## src/rtl/msg_receive_driver.sv

```systemverilog
// ----------------------------------------------------------------------------
// msg_receive_driver
//   Receive end of the 128-bit message flow link. Validates the header beat,
//   strips body bytes into 128-bit payload words for the downstream message
//   FIFO, checks frame length and the 8-bit additive checksum, and reports a
//   one-cycle per-frame status pulse.
//
// Ports
//   sys_clk_i, rst_n_i           clock, async active-low reset
//   flow_valid_i, flow_data_i    incoming beats (no backpressure), byte 0 in [127:120]
//   wr_en_o, wr_data_o,          payload word stream to the FIFO; wr_keep_o is the
//   wr_keep_o, wr_last_o         valid byte count, wr_last_o marks the final word
//   full_i                       FIFO full; a write attempted while full is lost
//   rx_*_o                       header fields latched on header accept
//   frame_done_o, frame_ok_o     end-of-frame pulse and its pass/fail qualifier
//   err_o                        per-frame sticky {timeout,overflow,checksum,header}
// ----------------------------------------------------------------------------
module msg_receive_driver #(
    parameter logic [31:0] HEADER_MAGIC   = 32'hEB90_EB90,
    parameter logic [15:0] MAX_FIELD_LEN  = 16'd4096,
    parameter int          TIMEOUT_CYCLES = 1024
) (
    input  logic         sys_clk_i,
    input  logic         rst_n_i,
    input  logic         flow_valid_i,
    input  logic [127:0] flow_data_i,
    output logic         wr_en_o,
    output logic [127:0] wr_data_o,
    output logic [4:0]   wr_keep_o,
    output logic         wr_last_o,
    input  logic         full_i,
    output logic [3:0]   rx_frame_type_o,
    output logic [15:0]  rx_frame_cnt_o,
    output logic [7:0]   rx_src_id_o,
    output logic [7:0]   rx_des_id_o,
    output logic [7:0]   rx_data_type_o,
    output logic [7:0]   rx_data_channel_o,
    output logic [15:0]  rx_field_len_o,
    output logic         frame_done_o,
    output logic         frame_ok_o,
    output logic [3:0]   err_o
);

    localparam int TW = $clog2(TIMEOUT_CYCLES + 1);

    localparam logic [1:0] S_IDLE = 2'd0;
    localparam logic [1:0] S_BODY = 2'd1;
    localparam logic [1:0] S_PAD  = 2'd2;
    localparam logic [1:0] S_DROP = 2'd3;

    // ------------------------------------------------------------------
    // Header decode (only meaningful when the beat is a header candidate)
    // ------------------------------------------------------------------
    logic [31:0] h_magic;
    logic [15:0] h_fl;
    logic [11:0] h_rsv;
    logic [3:0]  h_type;
    logic [15:0] h_cnt;
    logic [7:0]  h_src, h_des, h_dtype, h_chan;
    logic [15:0] h_len;
    logic [16:0] fl_calc;
    logic        hdr_ok;

    assign h_magic = flow_data_i[127:96];
    assign h_fl    = flow_data_i[95:80];
    assign h_rsv   = flow_data_i[79:68];
    assign h_type  = flow_data_i[67:64];
    assign h_cnt   = flow_data_i[63:48];
    assign h_src   = flow_data_i[47:40];
    assign h_des   = flow_data_i[39:32];
    assign h_dtype = flow_data_i[31:24];
    assign h_chan  = flow_data_i[23:16];
    assign h_len   = flow_data_i[15:0];

    // 17-bit add so L near 16'hFFFF cannot wrap into a small FL
    assign fl_calc = (17'(h_len) + 17'd16) >> 6;
    assign hdr_ok  = (h_magic == HEADER_MAGIC) && (h_rsv == 12'd0) &&
                     ({1'b0, h_fl} == fl_calc) && (h_len <= MAX_FIELD_LEN);

    // ------------------------------------------------------------------
    // State
    // ------------------------------------------------------------------
    logic [1:0]   state_q, state_d;
    logic [18:0]  beat_q, beat_d;      // index of the next expected beat
    logic [18:0]  last_q, last_d;      // index of the checksum beat, T-1
    logic [16:0]  rem_q, rem_d;        // data bytes still to come
    logic [7:0]   sum_q, sum_d;
    logic [3:0]   err_q, err_d;
    logic         done_q, done_d;
    logic [TW-1:0] to_cnt_q, to_cnt_d;
    logic         wr_vld_q, wr_vld_d;
    logic         wr_last_q, wr_last_d;
    logic [127:0] wr_data_q, wr_data_d;
    logic [4:0]   wr_keep_q, wr_keep_d;

    logic [3:0]   rx_type_q;
    logic [15:0]  rx_cnt_q, rx_len_q;
    logic [7:0]   rx_src_q, rx_des_q, rx_dtype_q, rx_chan_q;

    // ------------------------------------------------------------------
    // Byte masking and checksum contributions of the current beat
    // ------------------------------------------------------------------
    logic [4:0]   keep_w;
    logic [127:0] mdata;
    logic [7:0]   dsum;
    logic [7:0]   hsum;

    // rem_q == 0 (padding) yields keep 0, so padding never enters the sum
    assign keep_w = (rem_q >= 17'd16) ? 5'd16 : rem_q[4:0];

    always_comb begin
        mdata = '0;
        dsum  = '0;
        hsum  = '0;
        for (int i = 0; i < 16; i++) begin
            hsum = hsum + flow_data_i[127-8*i -: 8];
            if (5'(i) < keep_w) begin
                mdata[127-8*i -: 8] = flow_data_i[127-8*i -: 8];
                dsum = dsum + flow_data_i[127-8*i -: 8];
            end
        end
    end

    // A word presented while the FIFO is full is lost; the frame stops writing.
    logic ovf_now;
    logic hdr_acc;

    assign ovf_now = wr_vld_q & full_i;
    assign hdr_acc = (state_q == S_IDLE) && flow_valid_i && hdr_ok;

    // ------------------------------------------------------------------
    // Next-state logic
    // ------------------------------------------------------------------
    always_comb begin
        state_d   = state_q;
        beat_d    = beat_q;
        last_d    = last_q;
        rem_d     = rem_q;
        sum_d     = sum_q;
        err_d     = err_q | {1'b0, ovf_now, 2'b00};
        done_d    = 1'b0;
        to_cnt_d  = to_cnt_q;
        wr_vld_d  = 1'b0;
        wr_last_d = 1'b0;
        wr_data_d = wr_data_q;
        wr_keep_d = wr_keep_q;

        if (state_q == S_IDLE) begin
            to_cnt_d = '0;
            if (flow_valid_i) begin
                if (hdr_ok) begin
                    err_d   = 4'b0000;
                    sum_d   = hsum;
                    rem_d   = 17'(h_len);
                    beat_d  = 19'd1;
                    last_d  = ((19'(h_fl) + 19'd1) << 2) - 19'd1;
                    state_d = (h_len == 16'd0) ? S_PAD : S_BODY;
                end else begin
                    // stay idle and keep hunting for the next valid magic
                    err_d  = 4'b0001;
                    done_d = 1'b1;
                end
            end
        end else if (flow_valid_i) begin
            to_cnt_d = '0;
            beat_d   = beat_q + 19'd1;
            sum_d    = sum_q + dsum;
            rem_d    = rem_q - 17'(keep_w);
            if (state_q == S_BODY) begin
                if (!ovf_now) begin
                    wr_vld_d  = 1'b1;
                    wr_data_d = mdata;
                    wr_keep_d = keep_w;
                    wr_last_d = (rem_q <= 17'd16);
                end
                if (rem_q <= 17'd16)
                    state_d = S_PAD;
            end
            if (ovf_now)
                state_d = S_DROP;
            // The checksum beat can also be the final body beat when L%16 != 0;
            // byte 15 then lies past L and is already masked out of dsum.
            if (beat_q == last_q) begin
                state_d = S_IDLE;
                done_d  = 1'b1;
                if ((sum_q + dsum) != flow_data_i[7:0])
                    err_d[1] = 1'b1;
            end
        end else begin
            if (to_cnt_q == TW'(TIMEOUT_CYCLES - 1)) begin
                state_d  = S_IDLE;
                done_d   = 1'b1;
                err_d[3] = 1'b1;
                to_cnt_d = '0;
            end else begin
                to_cnt_d = to_cnt_q + 1'b1;
            end
            if (ovf_now && state_d != S_IDLE)
                state_d = S_DROP;
        end
    end

    // ------------------------------------------------------------------
    // Registers
    // ------------------------------------------------------------------
    always_ff @(posedge sys_clk_i or negedge rst_n_i) begin
        if (!rst_n_i) begin
            state_q   <= S_IDLE;
            beat_q    <= '0;
            last_q    <= '0;
            rem_q     <= '0;
            sum_q     <= '0;
            err_q     <= '0;
            done_q    <= 1'b0;
            to_cnt_q  <= '0;
            wr_vld_q  <= 1'b0;
            wr_last_q <= 1'b0;
            wr_data_q <= '0;
            wr_keep_q <= '0;
        end else begin
            state_q   <= state_d;
            beat_q    <= beat_d;
            last_q    <= last_d;
            rem_q     <= rem_d;
            sum_q     <= sum_d;
            err_q     <= err_d;
            done_q    <= done_d;
            to_cnt_q  <= to_cnt_d;
            wr_vld_q  <= wr_vld_d;
            wr_last_q <= wr_last_d;
            wr_data_q <= wr_data_d;
            wr_keep_q <= wr_keep_d;
        end
    end

    always_ff @(posedge sys_clk_i or negedge rst_n_i) begin
        if (!rst_n_i) begin
            rx_type_q  <= '0;
            rx_cnt_q   <= '0;
            rx_src_q   <= '0;
            rx_des_q   <= '0;
            rx_dtype_q <= '0;
            rx_chan_q  <= '0;
            rx_len_q   <= '0;
        end else if (hdr_acc) begin
            rx_type_q  <= h_type;
            rx_cnt_q   <= h_cnt;
            rx_src_q   <= h_src;
            rx_des_q   <= h_des;
            rx_dtype_q <= h_dtype;
            rx_chan_q  <= h_chan;
            rx_len_q   <= h_len;
        end
    end

    // ------------------------------------------------------------------
    // Outputs
    // ------------------------------------------------------------------
    assign wr_en_o   = wr_vld_q & ~full_i;
    assign wr_last_o = wr_last_q & wr_vld_q & ~full_i;
    assign wr_data_o = wr_data_q;
    assign wr_keep_o = wr_keep_q;

    // An overflow on the final word lands in the same cycle as the done
    // pulse, so fold it into the status combinationally.
    assign err_o        = err_q | {1'b0, ovf_now, 2'b00};
    assign frame_done_o = done_q;
    assign frame_ok_o   = done_q & ~(|err_o);

    assign rx_frame_type_o   = rx_type_q;
    assign rx_frame_cnt_o    = rx_cnt_q;
    assign rx_src_id_o       = rx_src_q;
    assign rx_des_id_o       = rx_des_q;
    assign rx_data_type_o    = rx_dtype_q;
    assign rx_data_channel_o = rx_chan_q;
    assign rx_field_len_o    = rx_len_q;

endmodule

```

## config.mk

```make
export PLATFORM = asap7
export DESIGN_NAME = msg_receive_driver
export DESIGN_NICKNAME = d
export VERILOG_FILES = /design/src/rtl/msg_receive_driver.sv
export SDC_FILE = /design/constraint.sdc
export NUM_CORES = 1
export LEC_CHECK = 0
export ABC_AREA = 1
export BUFFER_PORTS_ARGS = -buffer_cell BUFx2_ASAP7_75t_R
export CORE_UTILIZATION = 55
export CORNER = TC
export CTS_CLUSTER_SIZE = 8
export DETAILED_ROUTE_END_ITERATION = 12
export PLACE_DENSITY = 0.79
export REMOVE_ABC_BUFFERS = 1
export SETUP_SLACK_MARGIN = 2.0
export SLEW_MARGIN = 30
export SYNTH_ARGS = -nofsm -noshare
export SYNTH_HDL_FRONTEND = slang
export SYNTH_SLANG_ARGS = --single-unit
```

## constraint.sdc

```tcl
# times in ps, capacitances in fF
create_clock -name sys_clk_i -period 2230 [get_ports sys_clk_i]
set_input_delay 111.5 -clock sys_clk_i [delete_from_list [all_inputs] [get_ports sys_clk_i]]
set_output_delay 111.5 -clock sys_clk_i [all_outputs]
set_load 5 [all_outputs]
```

==> results of run 1 <==
synthesized netlist by cell type, drive strengths merged:
master,instances,area share
AND2,146,0.043
AND3,137,0.040
AND4,10,0.0034
AND5,18,0.0070
AO21,225,0.067
AO22,84,0.037
AO221,7,0.0034
AO31,1,0.00078
AO32,4,0.0016
AOI21,66,0.026
AOI211,1,0.00058
AOI22,2,0.00097
BUF,91,0.023
DFFASRHQN,282,0.36
FA,186,0.13
INV,555,0.081
NAND2,86,0.026
NAND3,7,0.0037
NOR2,194,0.058
NOR3,3,0.0020
OA21,30,0.010
OA211,5,0.0019
OA22,1,0.00049
OAI21,53,0.021
OR2,1,0.00029
OR3,22,0.0064
OR4,3,0.0010
OR5,2,0.00078
TIEHI,1,0.00015
XNOR2,33,0.018
XOR2,65,0.035
timing repair:
| item | CTS | global route |
|---|---|---|
| pin swaps | 32 | 80 |
| hold endpoints to repair | 0 | 0 |
| hold buffers | 0 | 0 |
| setup endpoints to repair | 2 | 3 |
| resized for setup | 8 | 14 |
| setup buffers | 10 | 17 |
stage by stage:
step | area [µm²] | cells | TNS, ps | util | setup WS [ps]
6_report | 357 | 3131 | 0 | 0.658 | 8.57
5_1_grt | 357 | 3131 | -119 | 0.658 | -75.7
4_1_cts | 353 | 3108 | 0 | 0.651 | 2.53
3_5_place_dp | 338 | 3053 | -37.1 | 0.624 | -35.0
3_3_place_gp | 338 | 3053 | 0 | 0.624 | 24.3
2_1_floorplan | 305 | 2511 | 0 | - | 49.3
logic make-up (layout without fill, tap and decap cells):
kind of cell,after synthesis,in the layout,synth area share
other cells,1,282,0.000146
compound gates,479,479,0.170
buf+inv,646,1003,0.104
simple gates,629,629,0.191
fa+ha+maj,186,186,0.127
xor+xnor,98,98,0.0524
flops,282,282,0.356
worst min path at each step:
stage          depth (start not counted)              endpoint  startpoint
6_report                               1  rx_data_channel_o[0]     rst_n_i
5_1_grt                                1  rx_data_channel_o[0]     rst_n_i
4_1_cts                                1  rx_data_channel_o[0]     rst_n_i
3_5_place_dp                           1              sum_q[6]    sum_q[6]
3_3_place_gp                           1              sum_q[6]    sum_q[6]
2_1_floorplan                          1              sum_q[3]    sum_q[3]
sequential cells by signal, indices dropped and copies added, names as in the netlist, 8 cells and up:
| register | cells |
|---|---|
| sum_q | 8 |
| last_q | 17 |
| rem_q | 17 |
| wr_data_o | 128 |
| rx_des_id_o | 8 |
| rx_data_type_o | 8 |
| rx_src_id_o | 8 |
| beat_q | 19 |
| rx_frame_cnt_o | 16 |
| rx_field_len_o | 16 |
| rx_data_channel_o | 8 |
| to_cnt_q | 11 |
final cells by class:
type,instances,share of cell area
clock buffer,43,0.0366
clock inverter,2,0.000695
inverter,555,0.0692
multi-input combinational,1392,0.455
sequential,282,0.300
tap,172,0.0141
tie,282,0.0346
timing repair buffer,403,0.0902
layer usage:
| layer | vias to the layer above | part of all wire | global-route usage |
|---|---|---|---|
| M1 | 7789 | - | - |
| M2 | 12800 | 0.29 | 0.328 |
| M3 | 2278 | 0.50 | 0.303 |
| M4 | 309 | 0.16 | 0.0448 |
| M5 | 10 | 0.039 | 0.0336 |
| M6 | 4 | 0.0011 | 0.00166 |
| M7 | - | 0.00064 | 0.000958 |
cell usage in the layout, fill, tap and decap left out, types with 80 or more instances in the layout:
master / n
AND2x2: 145
AND3x1: 137
AO21x1: 198
AO22x1: 84
BUFx2: 339
DFFASRHQNx1: 282
FAx1: 186
INVx1: 532
NAND2x1: 80
NOR2x1: 186
TIEHIx1: 282
worst register-to-register path: cells and delay by family, from the launching register on:
kind / cells / stage delay [ps]
simple gates: 23 / 521
buf+inv: 15 / 216
fa+ha+maj: 21 / 854
flops: 1 / 76
compound gates: 19 / 439
xor+xnor: 3 / 106
==> run_results.csv, run 1 <==
group,metric,value,unit
grt,grt_max_degree,152,
worst_setup_path,max_stage_delay,76,ps
route,routed_wirelength,7850,µm
status,outcome,"finished clean",
grt,overflow,0,
timing,worst-slew-pin-transition,223,ps
timing,grt_setup_unrepaired,"yes",
route,dr.pass1.iters,4,
timing,max_freq,450,MHz
floorplan,core_area,542,µm²
route,wl_per_cell,2.51,µm
synthesis,yosys_warnings,1,
clock_tree,clk_latency,96,ps
layout,fin_nets,3275,
placed_design,dp_hpwl,6080,µm
worst_setup_path,r2r_cells,81,
timing,post-route-period-util,0.996,
worst_setup_path,crit_required,2316,ps
layout,multi_input_area,162,µm²
route,via_per_inst,7.40,
worst_setup_path,r2r_end,"err_q[1]",
grt,grt_pass1_vias,21500,
floorplan,rows,86,
layout,drive_gt1_frac,0.269,
worst_setup_path,critical_path_arrival,2308,ps
route,route.m3.wl,3940,µm
worst_setup_path,crit_start,"rem_q[8]",
worst_setup_path,crit_path_end_kind,"flip-flop",
grt,grt_first_pass_wirelength,11700,µm
floorplan,initial_core_util,0.554,
grt,grt.total_usage,0.145,
timing,finalCriticalPeriod,2221,ps
timing,holdWs,34.1,ps
synthesis,synth.cell_area,300,µm²
worst_setup_path,slowest_stage,"DFFASRHQNx1",
worst_setup_path,crit_family,"adder cells",
layout,regArea,107,µm²
route,vias,23200,
timing,skew,10.2,ps
placed_design,place_congestion,0.628,
worst_setup_path,crit_type,"reg2reg",
layout,nFillCells,2771,
synthesis,yosysUniqueCellTypes,39,
timing,maxSlewViolCount,0,
worst_setup_path,timing.rr.start,"rem_q[8]",
floorplan,die_area,643,µm²
layout,num_antenna_cells,0,
clock_tree,clockBufferDepth,3,
clock_tree,cts_tree,"built",
route,m2_length,2310,µm
route,drt_iter0_drc,606,
min_path,hp-class,"in2async",
worst_setup_path,path_buf_inv,15,
clock_tree,root_buffer,"BUFx8",
timing,slew_headroom,0.304,
job,drv_cap,0,
synthesis,ys_ff_latch,282,
placed_design,port_buffers,340,
floorplan,fp.dieW,25.4,µm
clock_tree,cts_made_buffers,41,
synthesis,syn_avg_cell_area,0.129,µm²
timing,setup_violations,0,
synthesis,syn_inst,2321,
clock_tree,cts_max_level,2,
worst_setup_path,crit_path_max_fanout,3,
clock_tree,cts_sinks,282,
clock_tree,path_clk_slew,10,ps
worst_setup_path,start_kind,"flip-flop",
floorplan,dieHeight,25.4,µm
worst_setup_path,cp.depth,81,
timing,finalHoldViolCount,0,
route,ant_nets,0,
floorplan,io_pins,341,
layout,syn2layout_area_growth,18.8,%
route,drc_errors,0,
worst_setup_path,endpoint,"err_q[1]",
synthesis,ys_seq_area_frac,0.356,
worst_setup_path,cp_common_cell,"FAx1",
worst_setup_path,rrSetupSlack,9,ps
route,wl_m4,1270,µm
Power of run 1 is left out: the tool's default activity adds up to more than one toggle a clock period on the data nets, which glitch-free logic cannot reach.
==> inputs of run 2 (changes only) <==
--- a/config.mk
+++ b/config.mk
@@ -9,6 +9,7 @@
 export BUFFER_PORTS_ARGS = -buffer_cell BUFx2_ASAP7_75t_R
 export CORE_UTILIZATION = 55
 export CORNER = TC
+export CTS_BUF_LIST = BUFx16f_ASAP7_75t_R
 export CTS_CLUSTER_SIZE = 8
 export DETAILED_ROUTE_END_ITERATION = 12
 export PLACE_DENSITY = 0.79
==> run_results.csv, run 2 (synthesis results as in run 1) <==
group,metric,value,unit
timing,slew_headroom,0.285,
floorplan,die_area,643,µm²
timing,setup_violations,0,
timing,skew,8.26,ps
layout,drive_gt1_frac,0.271,
route,routed_wirelength,7860,µm
route,wl_per_cell,2.50,µm
clock_tree,postCtsHoldBufs,0,
layout,layout_commonest_cell,"INVx1",
layout,post-route-util,0.661,
floorplan,io_pins,341,
worst_setup_path,crit_start,"rem_q[8]",
timing,post-route-period-util,0.998,
timing,grt_setup_unrepaired,"yes",
layout,mostFrequentLayoutCells,"INVx1 (531), BUFx2 (339), DFFASRHQNx1 (282), TIEHIx1 (282), AO21x1 (198)",
layout,largest_reg_flops,128,
floorplan,initial_core_util,0.554,
floorplan,core_area,542,µm²
grt,grt_first_pass_wirelength,11700,µm
route,drt_iter0_drc,623,
grt,grt_max_degree,152,
grt,grt_pass1_vias,21400,
route,via_per_inst,7.36,
route,drc_errors,0,
layout,multi_input_area,162,µm²
status,outcome,"finished clean",
worst_setup_path,timing.rr.start,"rem_q[8]",
layout,nFillCells,2760,
worst_setup_path,max_stage_delay,74,ps
worst_setup_path,critical_path_arrival,2296,ps
timing,finalCriticalPeriod,2226,ps
timing,worst-slew-pin-transition,229,ps
layout,syn2layout_area_growth,19.4,%
placed_design,dp_hpwl,6080,µm
worst_setup_path,r2r_cells,82,
route,ant_nets,0,
clock_tree,clockBufferDepth,3,
floorplan,fp.dieW,25.4,µm
grt,grt.total_usage,0.145,
worst_setup_path,start_kind,"flip-flop",
clock_tree,cts_made_buffers,41,
worst_setup_path,slowest_stage,"DFFASRHQNx1",
placed_design,port_buffers,340,
timing,fin_ws,3.52,ps
timing,maxSlewViolCount,0,
floorplan,rows,86,
layout,regArea,107,µm²
worst_setup_path,rrSetupSlack,4,ps
clock_tree,clk_latency,78,ps
route,vias,23100,
clock_tree,path_clk_slew,10,ps
floorplan,dieHeight,25.4,µm
timing,finalHoldViolCount,0,
worst_setup_path,cp_common_cell,"FAx1",
worst_setup_path,crit_required,2299,ps
worst_setup_path,crit_path_end_kind,"flip-flop",
route,dr.pass1.iters,6,
layout,fin_nets,3283,
clock_tree,cts_sinks,282,
job,drv_cap,0,
worst_setup_path,crit_type,"reg2reg",
worst_setup_path,r2r_end,"err_q[1]",
placed_design,place_ws,-35.0,ps
placed_design,place_congestion,0.628,
layout,num_antenna_cells,0,
timing,max_freq,449,MHz
grt,overflow,0,
min_path,hp-class,"in2async",
worst_setup_path,crit_path_max_fanout,4,
clock_tree,cts_tree,"built",
worst_setup_path,endpoint,"err_q[1]",
clock_tree,root_buffer,"BUFx16f",
clock_tree,cts_max_level,2,
## run 2: layout make-up
class | count | share of cell area
Timing Repair Buffer | 411 | 0.0919
Tap cell | 172 | 0.0140
Clock buffer | 43 | 0.0385
Inverter | 555 | 0.0689
Sequential cell | 282 | 0.299
Multi-Input combinational cell | 1392 | 0.453
Clock inverter | 2 | 0.000692
Tie cell | 282 | 0.0344
## run 2: critical path, delay by kind of cell, from the launching register on
kind / cells / cell delay [ps]
DFF: 1 / 74
adders and majority gates: 20 / 809
xor gates and xnor gates: 3 / 106
buffers and inverters: 16 / 236
AOI/OAI and AO/OA: 18 / 418
and+or+nand+nor: 25 / 562
## run 2: worst min-delay path by stage
| stage | end | slack, ps | cells past startpoint |
|---|---|---|---|
| after global routing | rx_data_channel_o[0] | 51 | 1 |
| after detailed placement | sum_q[6] | 59 | 1 |
| after floorplan | sum_q[3] | 56 | 1 |
| after CTS | rx_data_channel_o[0] | 52 | 1 |
| final | rx_data_channel_o[5] | 52 | 1 |
| after global placement | sum_q[6] | 58 | 1 |
## run 2: routing by layer
layer  GRT usage  wire [µm]
M5        0.0337        299
M2         0.329       2310
M3         0.302       3940
M4        0.0450       1280
M6       0.00166         14
M7      0.000958          5
## run 2: repair_timing
item	4_1_cts	5_1_grt
pin swaps	34	82
resized for setup	8	16
setup buffers	11	24
gates cloned	0	0
endpoints found under the setup margin	2	3
## run 2: stage by stage
stage,setup TNS [ps],hold slack (ps),cells,area [µm²]
2_1_floorplan,0,56.0,2511,305
3_3_place_gp,0,58.5,3053,338
3_5_place_dp,-37.1,58.7,3053,338
4_1_cts,0,51.7,3109,353
5_1_grt,-131,51.3,3139,358
6_report,0,52.4,3139,358
Power of run 2 is left out for the same reason.
==> inputs of run 3 (changes only) <==
--- a/config.mk
+++ b/config.mk
@@ -12,8 +12,8 @@
 export CTS_BUF_LIST = BUFx16f_ASAP7_75t_R
 export CTS_CLUSTER_SIZE = 8
 export DETAILED_ROUTE_END_ITERATION = 12
+export MAX_ROUTING_LAYER = M5
 export PLACE_DENSITY = 0.79
-export REMOVE_ABC_BUFFERS = 1
 export SETUP_SLACK_MARGIN = 2.0
 export SLEW_MARGIN = 30
 export SYNTH_ARGS = -nofsm -noshare
==> run_results.csv, run 3 (synthesis results as in run 1) <==
group,metric,value,unit
clock_tree,cts_tree,"built",
timing,max_freq,449,MHz
worst_setup_path,max_stage_delay,79,ps
clock_tree,clockBufferDepth,3,
grt,overflow,0,
job,drv_cap,0,
grt,grt.total_usage,0.195,
timing,post-route-period-util,0.998,
route,routed_wirelength,8030,µm
clock_tree,path_clk_slew,10,ps
clock_tree,cts_sinks,282,
status,outcome,"finished clean",
placed_design,dp_hpwl,6340,µm
worst_setup_path,crit_path_end_kind,"flip-flop",
worst_setup_path,cp_common_cell,"FAx1",
route,vias,23200,
placed_design,place_congestion,0.696,
route,ant_nets,0,
layout,largest_reg_flops,128,
worst_setup_path,r2r_end,"err_q[1]",
timing,worst-slew-pin-transition,194,ps
layout,drive_gt1_frac,0.268,
grt,grt_max_degree,152,
clock_tree,cts_max_level,2,
layout,mostFrequentLayoutCells,"INVx1 (530), BUFx2 (339), DFFASRHQNx1 (282), TIEHIx1 (282), AO21x1 (199)",
layout,nFillCells,2685,
timing,maxSlewViolCount,0,
worst_setup_path,critical_path_arrival,2297,ps
timing,grt_setup_unrepaired,"yes",
floorplan,fp.dieW,25.4,µm
grt,grt_first_pass_wirelength,12100,µm
worst_setup_path,crit_required,2301,ps
route,wl_per_cell,2.56,µm
route,dr.pass1.iters,4,
floorplan,core_area,542,µm²
timing,finalCriticalPeriod,2226,ps
layout,fin_nets,3275,
worst_setup_path,rrSetupSlack,4,ps
worst_setup_path,start_kind,"flip-flop",
worst_setup_path,timing.rr.start,"rem_q[5]",
timing,holdWs,38.3,ps
floorplan,initial_core_util,0.554,
clock_tree,clk_latency,82,ps
timing,skew,10.2,ps
worst_setup_path,crit_type,"reg2reg",
layout,num_antenna_cells,0,
route,via_per_inst,7.40,
floorplan,io_pins,341,
route,drt_iter0_drc,596,
layout,syn2layout_area_growth,19.4,%
floorplan,die_area,643,µm²
timing,slew_headroom,0.393,
clock_tree,root_buffer,"BUFx16f",
floorplan,rows,86,
worst_setup_path,r2r_cells,79,
placed_design,port_buffers,340,
layout,post-route-util,0.661,
timing,setup_violations,0,
layout,layout_commonest_cell,"INVx1",
min_path,hp-class,"in2async",
floorplan,dieHeight,25.4,µm
route,drc_errors,0,
worst_setup_path,crit_path_max_fanout,4,
worst_setup_path,slowest_stage,"DFFASRHQNx1",
clock_tree,cts_made_buffers,41,
timing,finalHoldViolCount,0,
grt,grt_pass1_vias,21700,
[run 3: changes by cell type in the layout (fill, tap and decap cells not counted), sizes merged]
| cell | before | now |
|---|---|---|
| BUF | 454 | 444 |
| INV | 557 | 556 |
| CKINVDC | 0 | 3 |
[run 3: worst max-delay path: cells and delay by family, from the launching register on]
kind	cells	cell delay, ps
and+or+nand+nor	22	454
buffers and inverters	14	218
adders and majority gates	21	918
xor gates and xnor gates	3	107
AOI/OAI and AO/OA	19	431
DFF	1	79
[run 3: timing repair]
| item | in CTS | in global routing |
|---|---|---|
| endpoints found under the setup margin | 2 | 2 |
| gates resized for setup | 8 | 13 |
| hold buffers | 0 | 0 |
| pin swaps | 54 | 55 |
| setup buffers | 14 | 14 |
[run 3: worst max path at each step]
stage / startpoint / endpoint / slack, ps / cells past startpoint
floorplan: rem_q[11] / err_q[1] / 80 / 81
CTS: rem_q[12] / err_q[1] / 3 / 81
global placement: rem_q[6] / err_q[1] / 32 / 79
global route: rem_q[5] / err_q[1] / -77 / 78
detailed placement: rem_q[16] / err_q[1] / -35 / 81
finish: rem_q[5] / err_q[1] / 4 / 79
[run 3: cell type report]
cell class / instances / area, µm² / area share
Multi-Input combinational cell: 1392 / 162 / 0.452
Sequential cell: 282 / 107 / 0.298
Timing Repair Buffer: 403 / 32.7 / 0.0912
Inverter: 555 / 24.7 / 0.0689
Clock buffer: 41 / 13.2 / 0.0367
Tie cell: 282 / 12.3 / 0.0344
Tap cell: 172 / 5.02 / 0.0140
Clock inverter: 4 / 1.41 / 0.00395
[run 3: through the flow]
stage	setup TNS [ps]	cells	worst slack (ps)	instance area, µm²
detailed placement	-36.2	3052	-34.6	338
floorplan	0	2602	80.4	312
global placement	0	3051	32.1	338
global route	-137	3131	-77.2	358
CTS	0	3111	2.54	354
finish	0	3131	3.97	358
[run 3: metal layers]
layer | GRT usage | vias up | wire (µm)
M7 | - | - | 0
M6 | - | 0 | 0
M5 | 0.0379 | 0 | 347
M4 | 0.0469 | 336 | 1200
M3 | 0.315 | 2169 | 4030
M2 | 0.334 | 12900 | 2450
M1 | - | 7786 | -
Power of run 3 is left out for the same reason.
